## config.mk

```make
export PLATFORM = ihp-sg13g2
export DESIGN_NAME = audio_adc_rx
export DESIGN_NICKNAME = d
export VERILOG_FILES = /design/src/rtl/audio_rx_pkg.sv /design/src/rtl/audio_edge_sync.sv /design/src/rtl/audio_adc_rx.sv
export SDC_FILE = /design/constraint.sdc
export NUM_CORES = 1
export LEC_CHECK = 0
export BUFFER_PORTS_ARGS = -buffer_cell sg13g2_buf_2
export CORE_MARGIN = 20
export CORE_UTILIZATION = 58
export CTS_CLUSTER_SIZE = 8
export DETAILED_ROUTE_END_ITERATION = 10
export GPL_ROUTABILITY_DRIVEN = 1
export GPL_TIMING_DRIVEN = 0
export PLACE_DENSITY = 0.78
export SETUP_SLACK_MARGIN = 0.2
export SLEW_MARGIN = 20
export SYNTH_ARGS = -nofsm -noshare
export SYNTH_HDL_FRONTEND = slang
export SYNTH_SLANG_ARGS = --single-unit
```

## constraint.sdc

```tcl
create_clock -name Clk -period 1.38 [get_ports Clk]
set_clock_uncertainty 0.1 [all_clocks]
set_input_delay 0.138 -clock Clk [delete_from_list [all_inputs] [get_ports Clk]]
set_output_delay 0.138 -clock Clk [all_outputs]
set_load 0.03 [all_outputs]
```

## src/rtl/audio_rx_pkg.sv

```systemverilog
// audio_rx_pkg: shared types and constants for the WM8731 ADC receive path.
package audio_rx_pkg;

  // Deserializer states: hunt for frame start, skip the I2S delay bit,
  // shift data bits, then idle until the word clock toggles.
  typedef enum logic [1:0] {
    ALIGN = 2'd0,
    SKIP  = 2'd1,
    SHIFT = 2'd2,
    FULL  = 2'd3
  } rx_state_e;

  // Default channel word width.
  localparam int SAMPLE_WIDTH_DEF = 16;

  // Shortest BCLK high/low phase, in system clock cycles, that the
  // synchronizers and edge detectors can resolve reliably.
  localparam int MIN_BCLK_PHASE = 3;

endpackage

```

## src/rtl/audio_edge_sync.sv

```systemverilog
// audio_edge_sync: multi-flop synchronizer for one asynchronous codec line,
// followed by a one-flop edge detector with registered rise/fall pulses.
// level_o is taken from the detector flop so that it lines up with the
// pulses; a data line passed through a sibling instance is therefore
// sampled at the same point as the clock line's edge pulse.
module audio_edge_sync #(
  parameter int STAGES = 2
) (
  input  logic clk_i,
  input  logic rst_ni,
  input  logic d_i,
  output logic level_o,
  output logic rise_o,
  output logic fall_o
);

  logic [STAGES-1:0] sync_q;
  logic              prev_q;
  logic              rise_q;
  logic              fall_q;
  logic              sync_out_s;

  assign sync_out_s = sync_q[STAGES-1];

  // Synchronizer chain, previous-value flop and registered edge pulses.
  always_ff @(posedge clk_i or negedge rst_ni) begin
    if (!rst_ni) begin
      sync_q <= '0;
      prev_q <= 1'b0;
      rise_q <= 1'b0;
      fall_q <= 1'b0;
    end else begin
      sync_q <= {sync_q[STAGES-2:0], d_i};
      prev_q <= sync_out_s;
      rise_q <= sync_out_s & ~prev_q;
      fall_q <= ~sync_out_s & prev_q;
    end
  end

  assign level_o = prev_q;
  assign rise_o  = rise_q;
  assign fall_o  = fall_q;

endmodule

```

## src/rtl/audio_adc_rx.sv

```systemverilog
// audio_adc_rx: I2S stereo capture from the WM8731 ADC path. Oversamples
// BCLK/ADCLRCK/ADCDAT in the system clock domain, deserializes left/right
// words and presents each pair over a ready/valid handshake with a sticky
// overrun flag. Optional feature macro: AUDIO_RX_PEAK_EN adds per-channel
// absolute peak registers (peak_left/peak_right) and the peak_clear input.
module audio_adc_rx
  import audio_rx_pkg::*;
#(
  parameter int SAMPLE_WIDTH = SAMPLE_WIDTH_DEF,
  parameter int SYNC_STAGES  = 2
) (
  input  logic                    Clk,
  input  logic                    Reset_n,
  input  logic                    AUD_BCLK,
  input  logic                    AUD_ADCLRCK,
  input  logic                    AUD_ADCDAT,
  input  logic                    enable,
  input  logic                    sample_ready,
  input  logic                    clear_overrun,
`ifdef AUDIO_RX_PEAK_EN
  input  logic                    peak_clear,
  output logic [SAMPLE_WIDTH-2:0] peak_left,
  output logic [SAMPLE_WIDTH-2:0] peak_right,
`endif
  output logic [SAMPLE_WIDTH-1:0] sample_left,
  output logic [SAMPLE_WIDTH-1:0] sample_right,
  output logic                    sample_valid,
  output logic                    overrun
);

  localparam int CNT_W = $clog2(SAMPLE_WIDTH + 1);

  // Conditioned codec lines.
  logic bclk_rise_s;
  logic bclk_fall_unused;
  logic bclk_level_unused;
  logic lr_rise_s;
  logic lr_fall_s;
  logic lr_level_unused;
  logic dat_s;
  logic dat_rise_unused;
  logic dat_fall_unused;
  logic lr_edge_s;

  audio_edge_sync #(.STAGES(SYNC_STAGES)) u_sync_bclk (
    .clk_i  (Clk),
    .rst_ni (Reset_n),
    .d_i    (AUD_BCLK),
    .level_o(bclk_level_unused),
    .rise_o (bclk_rise_s),
    .fall_o (bclk_fall_unused)
  );

  audio_edge_sync #(.STAGES(SYNC_STAGES)) u_sync_lrck (
    .clk_i  (Clk),
    .rst_ni (Reset_n),
    .d_i    (AUD_ADCLRCK),
    .level_o(lr_level_unused),
    .rise_o (lr_rise_s),
    .fall_o (lr_fall_s)
  );

  audio_edge_sync #(.STAGES(SYNC_STAGES)) u_sync_dat (
    .clk_i  (Clk),
    .rst_ni (Reset_n),
    .d_i    (AUD_ADCDAT),
    .level_o(dat_s),
    .rise_o (dat_rise_unused),
    .fall_o (dat_fall_unused)
  );

  assign lr_edge_s = lr_rise_s | lr_fall_s;

  // Deserializer state.
  rx_state_e         state_q, state_d;
  logic [CNT_W-1:0]  cnt_q, cnt_d;
  logic [SAMPLE_WIDTH-1:0] word_q, word_d;
  logic [SAMPLE_WIDTH-1:0] aligned_word_s;
  logic              commit_left_s;
  logic              commit_pair_s;

  // Received bits sit in the LSBs; shifting by the missing bit count
  // left-aligns a short word and zero-fills its unreceived LSBs.
  assign aligned_word_s = word_q << (CNT_W'(SAMPLE_WIDTH) - cnt_q);

  // Next-state logic: frame alignment, bit shifting and word commit strobes.
  always_comb begin
    state_d       = state_q;
    cnt_d         = cnt_q;
    word_d        = word_q;
    commit_left_s = 1'b0;
    commit_pair_s = 1'b0;
    if (!enable) begin
      state_d = ALIGN;
      cnt_d   = '0;
      word_d  = '0;
    end else begin
      case (state_q)
        ALIGN: begin
          if (lr_fall_s) begin
            state_d = SKIP;
          end else begin
            state_d = ALIGN;
          end
        end
        SKIP: begin
          if (lr_edge_s) begin
            // A word clock edge with no data bits means we lost the frame.
            state_d = ALIGN;
          end else if (bclk_rise_s) begin
            state_d = SHIFT;
            cnt_d   = '0;
            word_d  = '0;
          end else begin
            state_d = SKIP;
          end
        end
        SHIFT, FULL: begin
          if (lr_edge_s) begin
            commit_left_s = lr_rise_s;
            commit_pair_s = lr_fall_s;
            state_d       = SKIP;
          end else if (bclk_rise_s && (state_q == SHIFT)) begin
            word_d = {word_q[SAMPLE_WIDTH-2:0], dat_s};
            cnt_d  = cnt_q + CNT_W'(1);
            if (cnt_q == CNT_W'(SAMPLE_WIDTH - 1)) begin
              state_d = FULL;
            end else begin
              state_d = SHIFT;
            end
          end else begin
            state_d = state_q;
          end
        end
        default: begin
          state_d = ALIGN;
        end
      endcase
    end
  end

  // Deserializer registers.
  always_ff @(posedge Clk or negedge Reset_n) begin
    if (!Reset_n) begin
      state_q <= ALIGN;
      cnt_q   <= '0;
      word_q  <= '0;
    end else begin
      state_q <= state_d;
      cnt_q   <= cnt_d;
      word_q  <= word_d;
    end
  end

  // Pair holding and handshake.
  logic [SAMPLE_WIDTH-1:0] left_hold_q, left_hold_d;
  logic [SAMPLE_WIDTH-1:0] left_q, left_d;
  logic [SAMPLE_WIDTH-1:0] right_q, right_d;
  logic                    valid_q, valid_d;
  logic                    overrun_q, overrun_d;
  logic                    load_s;
  logic                    drop_s;

  // A completed pair loads when the slot is free or is being emptied now.
  assign load_s = commit_pair_s & (~valid_q | sample_ready);
  assign drop_s = commit_pair_s & valid_q & ~sample_ready;

  // Output pair, valid and sticky overrun next-state.
  always_comb begin
    left_hold_d = left_hold_q;
    left_d      = left_q;
    right_d     = right_q;
    valid_d     = valid_q;
    overrun_d   = overrun_q;
    if (commit_left_s) begin
      left_hold_d = aligned_word_s;
    end else begin
      left_hold_d = left_hold_q;
    end
    if (load_s) begin
      left_d  = left_hold_q;
      right_d = aligned_word_s;
      valid_d = 1'b1;
    end else if (valid_q && sample_ready) begin
      valid_d = 1'b0;
    end else begin
      valid_d = valid_q;
    end
    if (drop_s) begin
      overrun_d = 1'b1;
    end else if (clear_overrun) begin
      overrun_d = 1'b0;
    end else begin
      overrun_d = overrun_q;
    end
  end

  // Output pair registers.
  always_ff @(posedge Clk or negedge Reset_n) begin
    if (!Reset_n) begin
      left_hold_q <= '0;
      left_q      <= '0;
      right_q     <= '0;
      valid_q     <= 1'b0;
      overrun_q   <= 1'b0;
    end else begin
      left_hold_q <= left_hold_d;
      left_q      <= left_d;
      right_q     <= right_d;
      valid_q     <= valid_d;
      overrun_q   <= overrun_d;
    end
  end

  assign sample_left  = left_q;
  assign sample_right = right_q;
  assign sample_valid = valid_q;
  assign overrun      = overrun_q;

`ifdef AUDIO_RX_PEAK_EN
  // Magnitude of a two's complement word; the most-negative code has no
  // positive counterpart and saturates to the largest magnitude.
  function automatic logic [SAMPLE_WIDTH-2:0] abs_sat(input logic [SAMPLE_WIDTH-1:0] v);
    logic [SAMPLE_WIDTH-1:0] neg;
    neg = ~v + {{(SAMPLE_WIDTH-1){1'b0}}, 1'b1};
    if (!v[SAMPLE_WIDTH-1]) begin
      abs_sat = v[SAMPLE_WIDTH-2:0];
    end else if (neg[SAMPLE_WIDTH-1]) begin
      abs_sat = '1;
    end else begin
      abs_sat = neg[SAMPLE_WIDTH-2:0];
    end
  endfunction

  logic [SAMPLE_WIDTH-2:0] peak_l_q, peak_l_d;
  logic [SAMPLE_WIDTH-2:0] peak_r_q, peak_r_d;
  logic [SAMPLE_WIDTH-2:0] mag_l_s;
  logic [SAMPLE_WIDTH-2:0] mag_r_s;

  assign mag_l_s = abs_sat(left_hold_q);
  assign mag_r_s = abs_sat(aligned_word_s);

  // Peak max-accumulation on each pair load; clear takes priority.
  always_comb begin
    peak_l_d = peak_l_q;
    peak_r_d = peak_r_q;
    if (peak_clear) begin
      peak_l_d = '0;
      peak_r_d = '0;
    end else if (load_s) begin
      peak_l_d = (mag_l_s > peak_l_q) ? mag_l_s : peak_l_q;
      peak_r_d = (mag_r_s > peak_r_q) ? mag_r_s : peak_r_q;
    end else begin
      peak_l_d = peak_l_q;
      peak_r_d = peak_r_q;
    end
  end

  // Peak registers.
  always_ff @(posedge Clk or negedge Reset_n) begin
    if (!Reset_n) begin
      peak_l_q <= '0;
      peak_r_q <= '0;
    end else begin
      peak_l_q <= peak_l_d;
      peak_r_q <= peak_r_d;
    end
  end

  assign peak_left  = peak_l_q;
  assign peak_right = peak_r_q;
`endif

endmodule
```

==> impl_metrics.py, run 1 <==
metrics = {
    "place": {
        "placed_area_um2": 7990,
        "numPortBuffers": 41,
        "gp_congestion": 0.488,
        "dpl.hpwl_um": 10300,
        "dp.cells": 452,
    },
    "sta": {
        "hold_ws_ns": 0.0649,
        "max_freq_ghz": 0.709,
        "finalSetupViolations": 2,
        "slew_headroom_pct": 90.6,
        "timing_hold_violations_final": 0,
        "period_minus_slack_ns": 1.41,
        "setup_ws_ns": -0.0300,
        "slew_violations": 0,
        "min_period_over_period_pct": 102,
        "rsz0062_at_grt": "yes",
        "drv_fanout": 1,
        "tightestPinTransition_ns": 0.236,
    },
    "synth": {
        "syn_area_per_cell_um2": 19.6,
        "synthCells": 375,
        "synth_comb_area_leader": "simple AND/OR/NAND/NOR gates",
        "yosys.area_share.simple_pct": 14.3,
        "synth_xor_area_share_pct": 0.395,
        "yosys_warnings": 1,
        "synth.distinct_cells": 27,
        "ys_ff_latch": 85,
        "synth.net_count": 383,
        "synth_compound_area_share_pct": 11.3,
        "synth_mux_area_share_pct": 13.9,
        "syn_area_um2": 7350,
        "seq_area_frac_synth_pct": 56.6,
    },
    "clocking": {
        "cts_tree": "built",
        "clk_latency_ns": 0.34,
        "clk_pin_slew_ns": 0.03,
        "cts.sinks": 85,
        "cts.htree.levels": 4,
        "cts_made_buffers": 17,
        "cts-root-buf": "buf_4",
        "cts_max_path_buffers": 2,
    },
    "global_route": {
        "first_global_vias": 3327,
        "grt_pass1_wl_um": 23100,
        "grt_max_degree": 17,
        "grt_overflow": 0,
        "grt.total_usage_pct": 8.70,
        "antenna_found_initial": 0,
    },
    "route": {
        "wl_um": 16400,
        "remaining_drc_errors": 0,
        "num_vias": 3616,
        "drt_iter0_drc": 315,
        "ant_nets": 0,
        "first_pass_iters": 4,
        "wl_per_cell_um": 31.3,
        "vias_per_cell": 6.91,
    },
    "cells_and_area": {
        "synthToLayoutAreaGrowth_pct": 30.4,
        "mostFrequentLayoutCells": "dfrbpq_1, nand2_1, o21ai_1",
        "antenna_cells": 0,
        "drive_above_1_share_pct": 27.2,
        "finalNetCount": 522,
        "final_util_pct": 77.9,
        "final_cell_count_no_fill": 523,
        "n_fill_cell": 406,
        "final_common_cell": "dfrbpq_1",
        "design_area_um2": 9590,
    },
    "setup_path": {
        "cp-end-kind": "flip-flop",
        "cp_common_cell": "o21ai_1",
        "critical_path_class": "reg -> reg",
        "critical-path-max-stage-delay_ns": 0.24,
        "cp_cell_sequence": "buf_8 > buf_16 > mux2_1 > nand3b_1 > a221oi_1 > o21ai_1 > o21ai_1",
        "critPathSlowestCell": "a221oi_1",
        "crit_required_ns": 1.49,
        "cp_max_fo": 8,
        "start_kind": "flip-flop",
        "arrival_ns": 1.52,
    },
    "floorplanning": {
        "row_count": 29,
        "die_h_um": 153,
        "die_x_um": 153,
        "die_area_um2": 23300,
        "start_util_pct": 59.7,
        "core_area_um2": 12300,
        "taps": 0,
        "io_pins": 42,
    },
    "worst_hold_path": {
        "hold_path_class": "in -> async",
    },
    "run": {
        "drv_cap": 0,
    },
    "power_and_ir_drop": {
        "power.switching_uw": 751,
        "seqPwrFrac_pct": 66.4,
        "combPwrFrac_pct": 2.4,
        "power.share.clock_pct": 31.2,
        "power.leakage_uw": 0.270,
        "ir_worst_vdd_mv": 7.66,
        "p_int_uw": 4290,
        "switching_share_pct": 14.9,
        "p_per_area_nw_per_um2": 526,
    },
    "outcome": {
        "outcome": "complete, but fails checks",
        "violations": "fanout limit, setup timing",
    },
}
[cells by family after synthesis]
group           count (synthesis)
simple gates                  130
compound gates                 88
flops                          85
mux                            42
buf+inv                        28
xor+xnor                        2
[critical path, delay by kind of cell (launching register included)]
kind | cells | cell delay [ns]
compound gates | 3 | 0.49
flops | 1 | 0.21
buf+inv | 2 | 0.17
mux | 1 | 0.15
simple gates | 1 | 0.15
[power by group through the flow]
stage / Combinational [uW] / Clock [uW] / Sequential [uW]
4_1_cts: 112 / 1570 / 3350
3_5_place_dp: 91.9 / 0 / 3380
2_1_floorplan: 33.3 / 0 / 3380
3_3_place_gp: 75.8 / 0 / 3380
5_1_grt: 129 / 1670 / 3340
6_report: 120 / 1570 / 3350
[cells in the mapped netlist]
cell type   n  area [um2]
mux4_1     13         495
buf_4       2        29.0
xor2_1      1        14.5
a21oi_1     7        63.5
nor2b_1    12         109
buf_2       4        36.3
inv_1       4        21.8
nand3b_1    3        38.1
or3_1       1        12.7
a22oi_1    11         119
and3_1      1        12.7
dfrbpq_1   85        4160
nand3_1     6        54.4
nand2_1    79         573
nor4_1      1        10.9
buf_16      1        45.4
mux2_1     29         526
o21ai_1    68         617
nor2_1      7        50.8
and2_1      8        72.6
buf_1      17         123
xnor2_1     1        14.5
nand2_2     1        10.9
nand2b_1    9        81.6
nor3_1      1        9.07
nor3_2      1        16.3
a221oi_1    2        29.0
[per-layer routing]
| layer | track usage [%] | wire [um] | vias to the layer above |
|---|---|---|---|
| Metal4 | 0.685 | 1520 | 0 |
| Metal2 | 24.2 | 8610 | 1695 |
| Metal1 | - | - | 1684 |
| Metal5 | 0 | 0 | - |
| Metal3 | 11.5 | 6260 | 237 |
[through the flow]
stage	total power [uW]	worst slack [ns]	TNS (ns)
CTS	5030	0.133	0
global placement	3460	-0.130	-9.34
floorplan	3410	0.201	0
detailed placement	3470	-0.282	-6.82
global route	5140	-0.0403	-0.0769
finish	5040	-0.0300	-0.0478
[registers in the layout, summed over array words and instances (netlist names), 2 cells and up]
register,cells
sample_right,16
u_sync_lrck.sync_q,2
cnt_q,5
u_sync_dat.sync_q,2
left_hold_q,16
sample_left,16
word_q,16
u_sync_bclk.sync_q,2
state_q,2
[area by class of cell]
cell class / instances / area (um2) / area share [%]
Clock inverter: 11 / 59.9 / 0.625
Timing Repair Buffer: 120 / 1450 / 15.1
Multi-Input combinational cell: 262 / 3020 / 31.5
Clock buffer: 17 / 392 / 4.09
Buffer: 24 / 461 / 4.81
Sequential cell: 85 / 4180 / 43.6
Inverter: 4 / 21.8 / 0.227
[path summary, 6_finish.rpt]
path                       slack, ns                             end                            from  cells past startpoint
min reg2reg                     0.10  u_sync_dat.sync_q[1]$_DFF_PN0_  u_sync_dat.sync_q[0]$_DFF_PN0_                      0
max reg2reg                    -0.03    sample_right[15]$_DFFE_PN0P_            cnt_q[1]$_DFFE_PN0P_                      7
min                             0.06     sample_right[8]$_DFFE_PN0P_                         Reset_n                      2
max                            -0.03    sample_right[15]$_DFFE_PN0P_            cnt_q[1]$_DFFE_PN0P_                      7
min in group Clk                0.09            cnt_q[4]$_DFFE_PN0P_                          enable                      5
max in group asynchronous       0.58   u_sync_bclk.level_o$_DFF_PN0_                         Reset_n                      4
[repair_timing]
action                                  CTS  global route
hold endpoints to repair                  8             0
hold buffers                              6             0
pin swaps                                32            21
endpoints found under the setup margin   69            59
gates resized for setup                  94            24
setup buffers                            23            14
(Power assumes the default switching activity.)
==> inputs of run 2 (changes only) <==
--- a/config.mk
+++ b/config.mk
@@ -7,14 +7,15 @@
 export LEC_CHECK = 0
 export BUFFER_PORTS_ARGS = -buffer_cell sg13g2_buf_2
 export CORE_MARGIN = 20
-export CORE_UTILIZATION = 58
+export CORE_UTILIZATION = 59
 export CTS_CLUSTER_SIZE = 8
 export DETAILED_ROUTE_END_ITERATION = 10
 export GPL_ROUTABILITY_DRIVEN = 1
 export GPL_TIMING_DRIVEN = 0
-export PLACE_DENSITY = 0.78
+export PLACE_DENSITY = 0.79
 export SETUP_SLACK_MARGIN = 0.2
 export SLEW_MARGIN = 20
 export SYNTH_ARGS = -nofsm -noshare
 export SYNTH_HDL_FRONTEND = slang
+export SYNTH_HIERARCHICAL = 1
 export SYNTH_SLANG_ARGS = --single-unit
==> run 2 against run 1 <==
- the run still ends with fanout limit, setup timing unresolved
- cell area rose by 2.9%
- total power barely moved
- synthesized cell count fell by 0.27%
- setup slack got worse by 0.078 ns
- cell count rose by 2.3%
- sequential share of layout area fell by 1.3 points
- critical path depth rose by 2
- first-iteration DRC count fell by 3.8%
- clock-buffer cell count rose by 4
- fmax fell by 5.3%
- utilization rose by 5.8 points
- critical path type unchanged
==> impl_metrics.py, run 2 <==
metrics = {
    "synth": {
        "syn_area_per_cell_um2": 19.7,
        "synthCells": 374,
        "synth.net_count": 382,
        "yosys_warnings": 6,
        "syn_area_um2": 7350,
    },
    "route": {
        "dr_wl_metal3_um": 6410,
        "metal4_length_um": 1230,
        "first_pass_iters": 4,
        "ant_nets": 0,
        "top_layer": "Metal5",
        "remaining_drc_errors": 0,
        "wl_um": 16600,
        "num_vias": 3667,
        "vias_per_cell": 6.85,
        "drt_iter0_drc": 303,
        "wl_per_cell_um": 31.0,
        "wl_metal2_um": 8910,
    },
    "power_and_ir_drop": {
        "p_per_area_nw_per_um2": 511,
        "power.leakage_uw": 0.222,
        "ir_worst_vdd_mv": 10.3,
    },
    "setup_path": {
        "cp_max_fo": 5,
        "crit_family": "buffers and inverters",
        "critical-path-max-stage-delay_ns": 0.20,
        "arrival_ns": 1.61,
        "cp-end-kind": "flip-flop",
        "critPathBufInv": 4,
        "start_kind": "flip-flop",
        "crit_required_ns": 1.50,
        "cp_cell_sequence": "buf_16 > or3_1 > buf_8 > buf_16 > mux2_1 > buf_2 > nand3_1 > o21ai_1 > mux2_1",
        "critical_path_class": "reg -> reg",
        "critPathSlowestCell": "dfrbpq_2",
    },
    "clocking": {
        "clk_latency_ns": 0.34,
        "cts.htree.levels": 4,
        "cts_tree": "built",
        "cts.sinks": 85,
        "cts_made_buffers": 17,
        "clk_pin_slew_ns": 0.04,
        "cts_max_path_buffers": 2,
        "cts-root-buf": "buf_4",
    },
    "sta": {
        "min_period_over_period_pct": 108,
        "max_freq_ghz": 0.672,
        "tightestPinTransition_ns": 0.251,
        "drv_fanout": 1,
        "setup-tns-final_ns": -1.69,
        "period_minus_slack_ns": 1.49,
        "hold_ws_ns": 0.0801,
        "finalSetupViolations": 27,
        "slew_headroom_pct": 90.0,
        "setup_ws_ns": -0.108,
        "slew_violations": 0,
        "timing_hold_violations_final": 0,
        "rsz0062_at_grt": "yes",
    },
    "cells_and_area": {
        "final_common_cell": "dfrbpq_1",
        "mostFrequentLayoutCells": "dfrbpq_1, buf_1, buf_2",
        "design_area_um2": 9860,
        "antenna_cells": 0,
        "n_fill_cell": 367,
        "drive_above_1_share_pct": 25.4,
        "synthToLayoutAreaGrowth_pct": 34.2,
        "finalNetCount": 530,
    },
    "floorplanning": {
        "start_util_pct": 62.4,
        "taps": 0,
        "die_x_um": 152,
        "core_area_um2": 11800,
        "die_area_um2": 23000,
        "die_h_um": 152,
        "io_pins": 42,
        "row_count": 28,
    },
    "global_route": {
        "grt_pass1_wl_um": 22700,
        "grt_overflow": 0,
        "antenna_found_initial": 0,
        "grt.total_usage_pct": 8.63,
        "first_global_vias": 3305,
        "grt_max_degree": 17,
    },
    "place": {
        "dpl.hpwl_um": 9810,
        "numPortBuffers": 41,
        "gp_congestion": 0.509,
        "placed_area_um2": 8020,
    },
    "run": {
        "drv_cap": 0,
    },
    "outcome": {
        "outcome": "complete, but fails checks",
        "violations": "fanout limit, setup timing",
    },
    "worst_hold_path": {
        "hold_path_class": "in -> async",
    },
}
==> run 2: stage by stage <==
| step | instances | util [%] | worst slack (ns) | total power (uW) |
|---|---|---|---|---|
| 2_1_floorplan | 374 | - | 0.157 | 3390 |
| 3_3_place_gp | 415 | 65.8 | -0.115 | 3440 |
| 3_5_place_dp | 452 | 68.1 | -0.274 | 3450 |
| 4_1_cts | 515 | 79.4 | -0.0497 | 5030 |
| 5_1_grt | 535 | 83.7 | -0.158 | 5140 |
| 6_report | 535 | 83.7 | -0.108 | 5040 |
==> run 2: layer usage <==
metal   global-route usage, %  vias to the layer above
Metal1                      -                     1712
Metal2                   24.2                     1723
Metal3                   11.9                      223
Metal4                 0.0197                        9
Metal5                      0                        -
==> run 2: final timing paths <==
path	depth (start not counted)	start	slack, ns	to
setup / recovery	9	cnt_q[1]$_DFFE_PN0P_	-0.11	left_hold_q[14]$_DFFE_PN0P_
hold / removal	2	Reset_n	0.08	sample_right[0]$_DFFE_PN0P_
setup reg to reg	9	cnt_q[1]$_DFFE_PN0P_	-0.11	left_hold_q[14]$_DFFE_PN0P_
hold reg to reg	0	u_sync_dat/sync_q[0]$_DFF_PN0_	0.09	u_sync_dat/sync_q[1]$_DFF_PN0_
max in group asynchronous	5	Reset_n	0.34	left_hold_q[5]$_DFFE_PN0P_
min in group Clk	0	u_sync_dat/sync_q[0]$_DFF_PN0_	0.09	u_sync_dat/sync_q[1]$_DFF_PN0_
==> run 2: cell type report <==
class	count	area (um2)	area share, %
repair buffers	129	1670	16.9
plain buffers	26	499	5.06
clock buffers	21	421	4.27
inverters	22	120	1.21
flip-flops and latches	85	4170	42.3
clock inverters	11	59.9	0.607
multi-input cells	241	2930	29.7
==> run 2: where the power goes <==
group	switching, uW	total, uW	internal, uW
registers	5.20	3340	3330
logic	57.6	89.3	31.7
clock network	676	1610	931
==> run 2: timing repair <==
item,CTS,global route
pin swaps,31,26
setup buffers,25,20
gates resized for setup,89,36
setup endpoints to repair,70,67
hold endpoints to repair,7,0
hold buffers,6,0
==> inputs of run 3 (changes only) <==
--- a/config.mk
+++ b/config.mk
@@ -13,7 +13,8 @@
 export GPL_ROUTABILITY_DRIVEN = 1
 export GPL_TIMING_DRIVEN = 0
 export PLACE_DENSITY = 0.79
-export SETUP_SLACK_MARGIN = 0.2
+export RECOVER_POWER = 50
+export SETUP_SLACK_MARGIN = 0.5
 export SLEW_MARGIN = 20
 export SYNTH_ARGS = -nofsm -noshare
 export SYNTH_HDL_FRONTEND = slang
==> run 3 against run 2 <==
- sequential cell count did not move
- clock-buffer cell count did not move
- the run ends with hold timing, fanout limit, setup timing unresolved
- setup slack worse by 0.068 ns
- highest routed layer unchanged
==> impl_metrics.py, run 3 (synthesis gave the netlist of run 2 again) <==
metrics = {
    "power_and_ir_drop": {
        "power.leakage_uw": 0.220,
        "p_per_area_nw_per_um2": 484,
        "ir_worst_vdd_mv": 7.53,
    },
    "cells_and_area": {
        "n_fill_cell": 261,
        "design_area_um2": 10500,
        "mostFrequentLayoutCells": "buf_1, buf_8, dfrbpq_1",
        "final_util_pct": 88.7,
        "final_cell_count_no_fill": 556,
        "antenna_cells": 0,
        "synthToLayoutAreaGrowth_pct": 42.2,
        "finalNetCount": 551,
        "final_common_cell": "buf_1",
        "drive_above_1_share_pct": 29.1,
    },
    "global_route": {
        "grt_max_degree": 17,
        "antenna_found_initial": 0,
        "first_global_vias": 3613,
        "grt_overflow": 0,
        "grt_pass1_wl_um": 25600,
        "grt.total_usage_pct": 9.91,
    },
    "setup_path": {
        "arrival_ns": 1.63,
        "cp_max_fo": 8,
        "cp-end-kind": "flip-flop",
        "start_kind": "flip-flop",
        "critPathBufInv": 4,
        "crit_required_ns": 1.46,
        "critPathSlowestCell": "nor2b_1",
        "critical-path-max-stage-delay_ns": 0.20,
        "cp_cell_sequence": "buf_1 > buf_2 > nor2b_1 > mux2_2 > buf_8 > buf_16 > a22oi_1 > o21ai_1",
        "crit_family": "buffers and inverters",
        "critical_path_class": "reg -> reg",
    },
    "sta": {
        "timing_hold_violations_final": 2,
        "hold_ws_ns": -0.0324,
        "period_minus_slack_ns": 1.56,
        "drv_fanout": 1,
        "setup_ws_ns": -0.176,
        "setup-tns-final_ns": -2.91,
        "slew_violations": 0,
        "slew_headroom_pct": 89.4,
        "rsz0062_at_grt": "yes",
        "max_freq_ghz": 0.643,
        "tightestPinTransition_ns": 0.266,
        "finalSetupViolations": 30,
        "min_period_over_period_pct": 113,
    },
    "place": {
        "dp.cells": 452,
        "numPortBuffers": 41,
        "placed_area_um2": 8270,
        "dpl.hpwl_um": 10100,
        "gp_congestion": 0.509,
    },
    "outcome": {
        "outcome": "complete, but fails checks",
        "violations": "hold timing, fanout limit, setup timing",
    },
    "route": {
        "num_vias": 3966,
        "remaining_drc_errors": 0,
        "metal4_length_um": 2270,
        "first_pass_iters": 4,
        "dr_wl_metal3_um": 7280,
        "wl_um": 19300,
        "drt_iter0_drc": 381,
        "vias_per_cell": 7.13,
        "wl_per_cell_um": 34.7,
        "wl_metal2_um": 9700,
        "ant_nets": 0,
    },
    "clocking": {
        "cts.sinks": 85,
        "clk_pin_slew_ns": 0.04,
        "cts_made_buffers": 17,
        "cts.htree.levels": 4,
        "cts-root-buf": "buf_4",
        "cts_tree": "built",
        "cts_hold_buf": 5,
        "clk_latency_ns": 0.34,
        "cts_max_path_buffers": 2,
    },
    "floorplanning": {
        "core_area_um2": 11800,
        "die_area_um2": 23000,
        "start_util_pct": 62.4,
        "taps": 0,
        "die_h_um": 152,
        "io_pins": 42,
        "die_x_um": 152,
        "row_count": 28,
    },
    "run": {
        "drv_cap": 0,
    },
    "worst_hold_path": {
        "hold_path_class": "in -> reg",
    },
}
run 3: changes by cell type in the layout (fill, tap and decap cells not counted), moves of 4 or more:
cell      change
dfrbpq_2     +33
buf_2        -35
and2_1        +4
dfrbpq_1     -33
buf_8        +31
and2_2        -4
buf_1        +29
run 3: area by class of cell:
class / count / area (um2) / area share [%]
buffer: 26 / 523 / 5.00
clock buffer: 21 / 421 / 4.03
clock inverter: 11 / 59.9 / 0.573
inverter: 22 / 120 / 1.15
multi-input combinational: 241 / 2930 / 28.0
sequential: 85 / 4230 / 40.4
timing repair buffer: 150 / 2180 / 20.8
run 3: worst reg2reg max path: stages (launching register included):
cell      delay [ns]
dfrbpq_1        0.18
buf_1           0.11
buf_2           0.15
nor2b_1         0.20
mux2_2          0.18
buf_8           0.09
buf_16          0.07
a22oi_1         0.12
o21ai_1         0.20
run 3: path summary, 6_finish.rpt:
kind | startpoint | endpoint | slack (ns) | cells past startpoint
setup / recovery | cnt_q[4]$_DFFE_PN0P_ | sample_right[12]$_DFFE_PN0P_ | -0.18 | 8
hold / removal | sample_ready | sample_valid$_DFFE_PN0P_ | -0.03 | 3
setup reg to reg | cnt_q[4]$_DFFE_PN0P_ | sample_right[12]$_DFFE_PN0P_ | -0.18 | 8
hold reg to reg | u_sync_bclk/sync_q[0]$_DFF_PN0_ | u_sync_bclk/sync_q[1]$_DFF_PN0_ | 0.10 | 0
max in group asynchronous | Reset_n | left_hold_q[3]$_DFFE_PN0P_ | 0.29 | 5
min in group asynchronous | Reset_n | sample_right[0]$_DFFE_PN0P_ | 0.12 | 2
run 3: metal layers:
metal | global-route usage [%] | up-vias | part of all wire, %
Metal1 | - | 1743 | -
Metal2 | 27.7 | 1913 | 50
Metal3 | 13.3 | 305 | 38
Metal4 | 0.474 | 5 | 12
Metal5 | 0 | - | 0.16
run 3: what timing repair did:
action,CTS,global route
gates resized for setup,170,21
pin swaps,33,13
setup buffers,28,39
endpoints found under the hold margin,7,2
setup endpoints to repair,120,105
cloned,0,0
run 3: power by group:
part	internal [uW]	total (uW)	switching, uW
Combinational	35.5	93.4	57.9
Clock	931	1620	689
Sequential	3340	3340	5.25
Total	4310	5060	752
run 3: through the flow:
stage	power, uW	worst slack (ns)
after global placement	3440	-0.119
after CTS	5040	-0.0535
after global routing	5160	-0.215
after detailed placement	3450	-0.342
after floorplan	3400	0.160
final	5060	-0.176
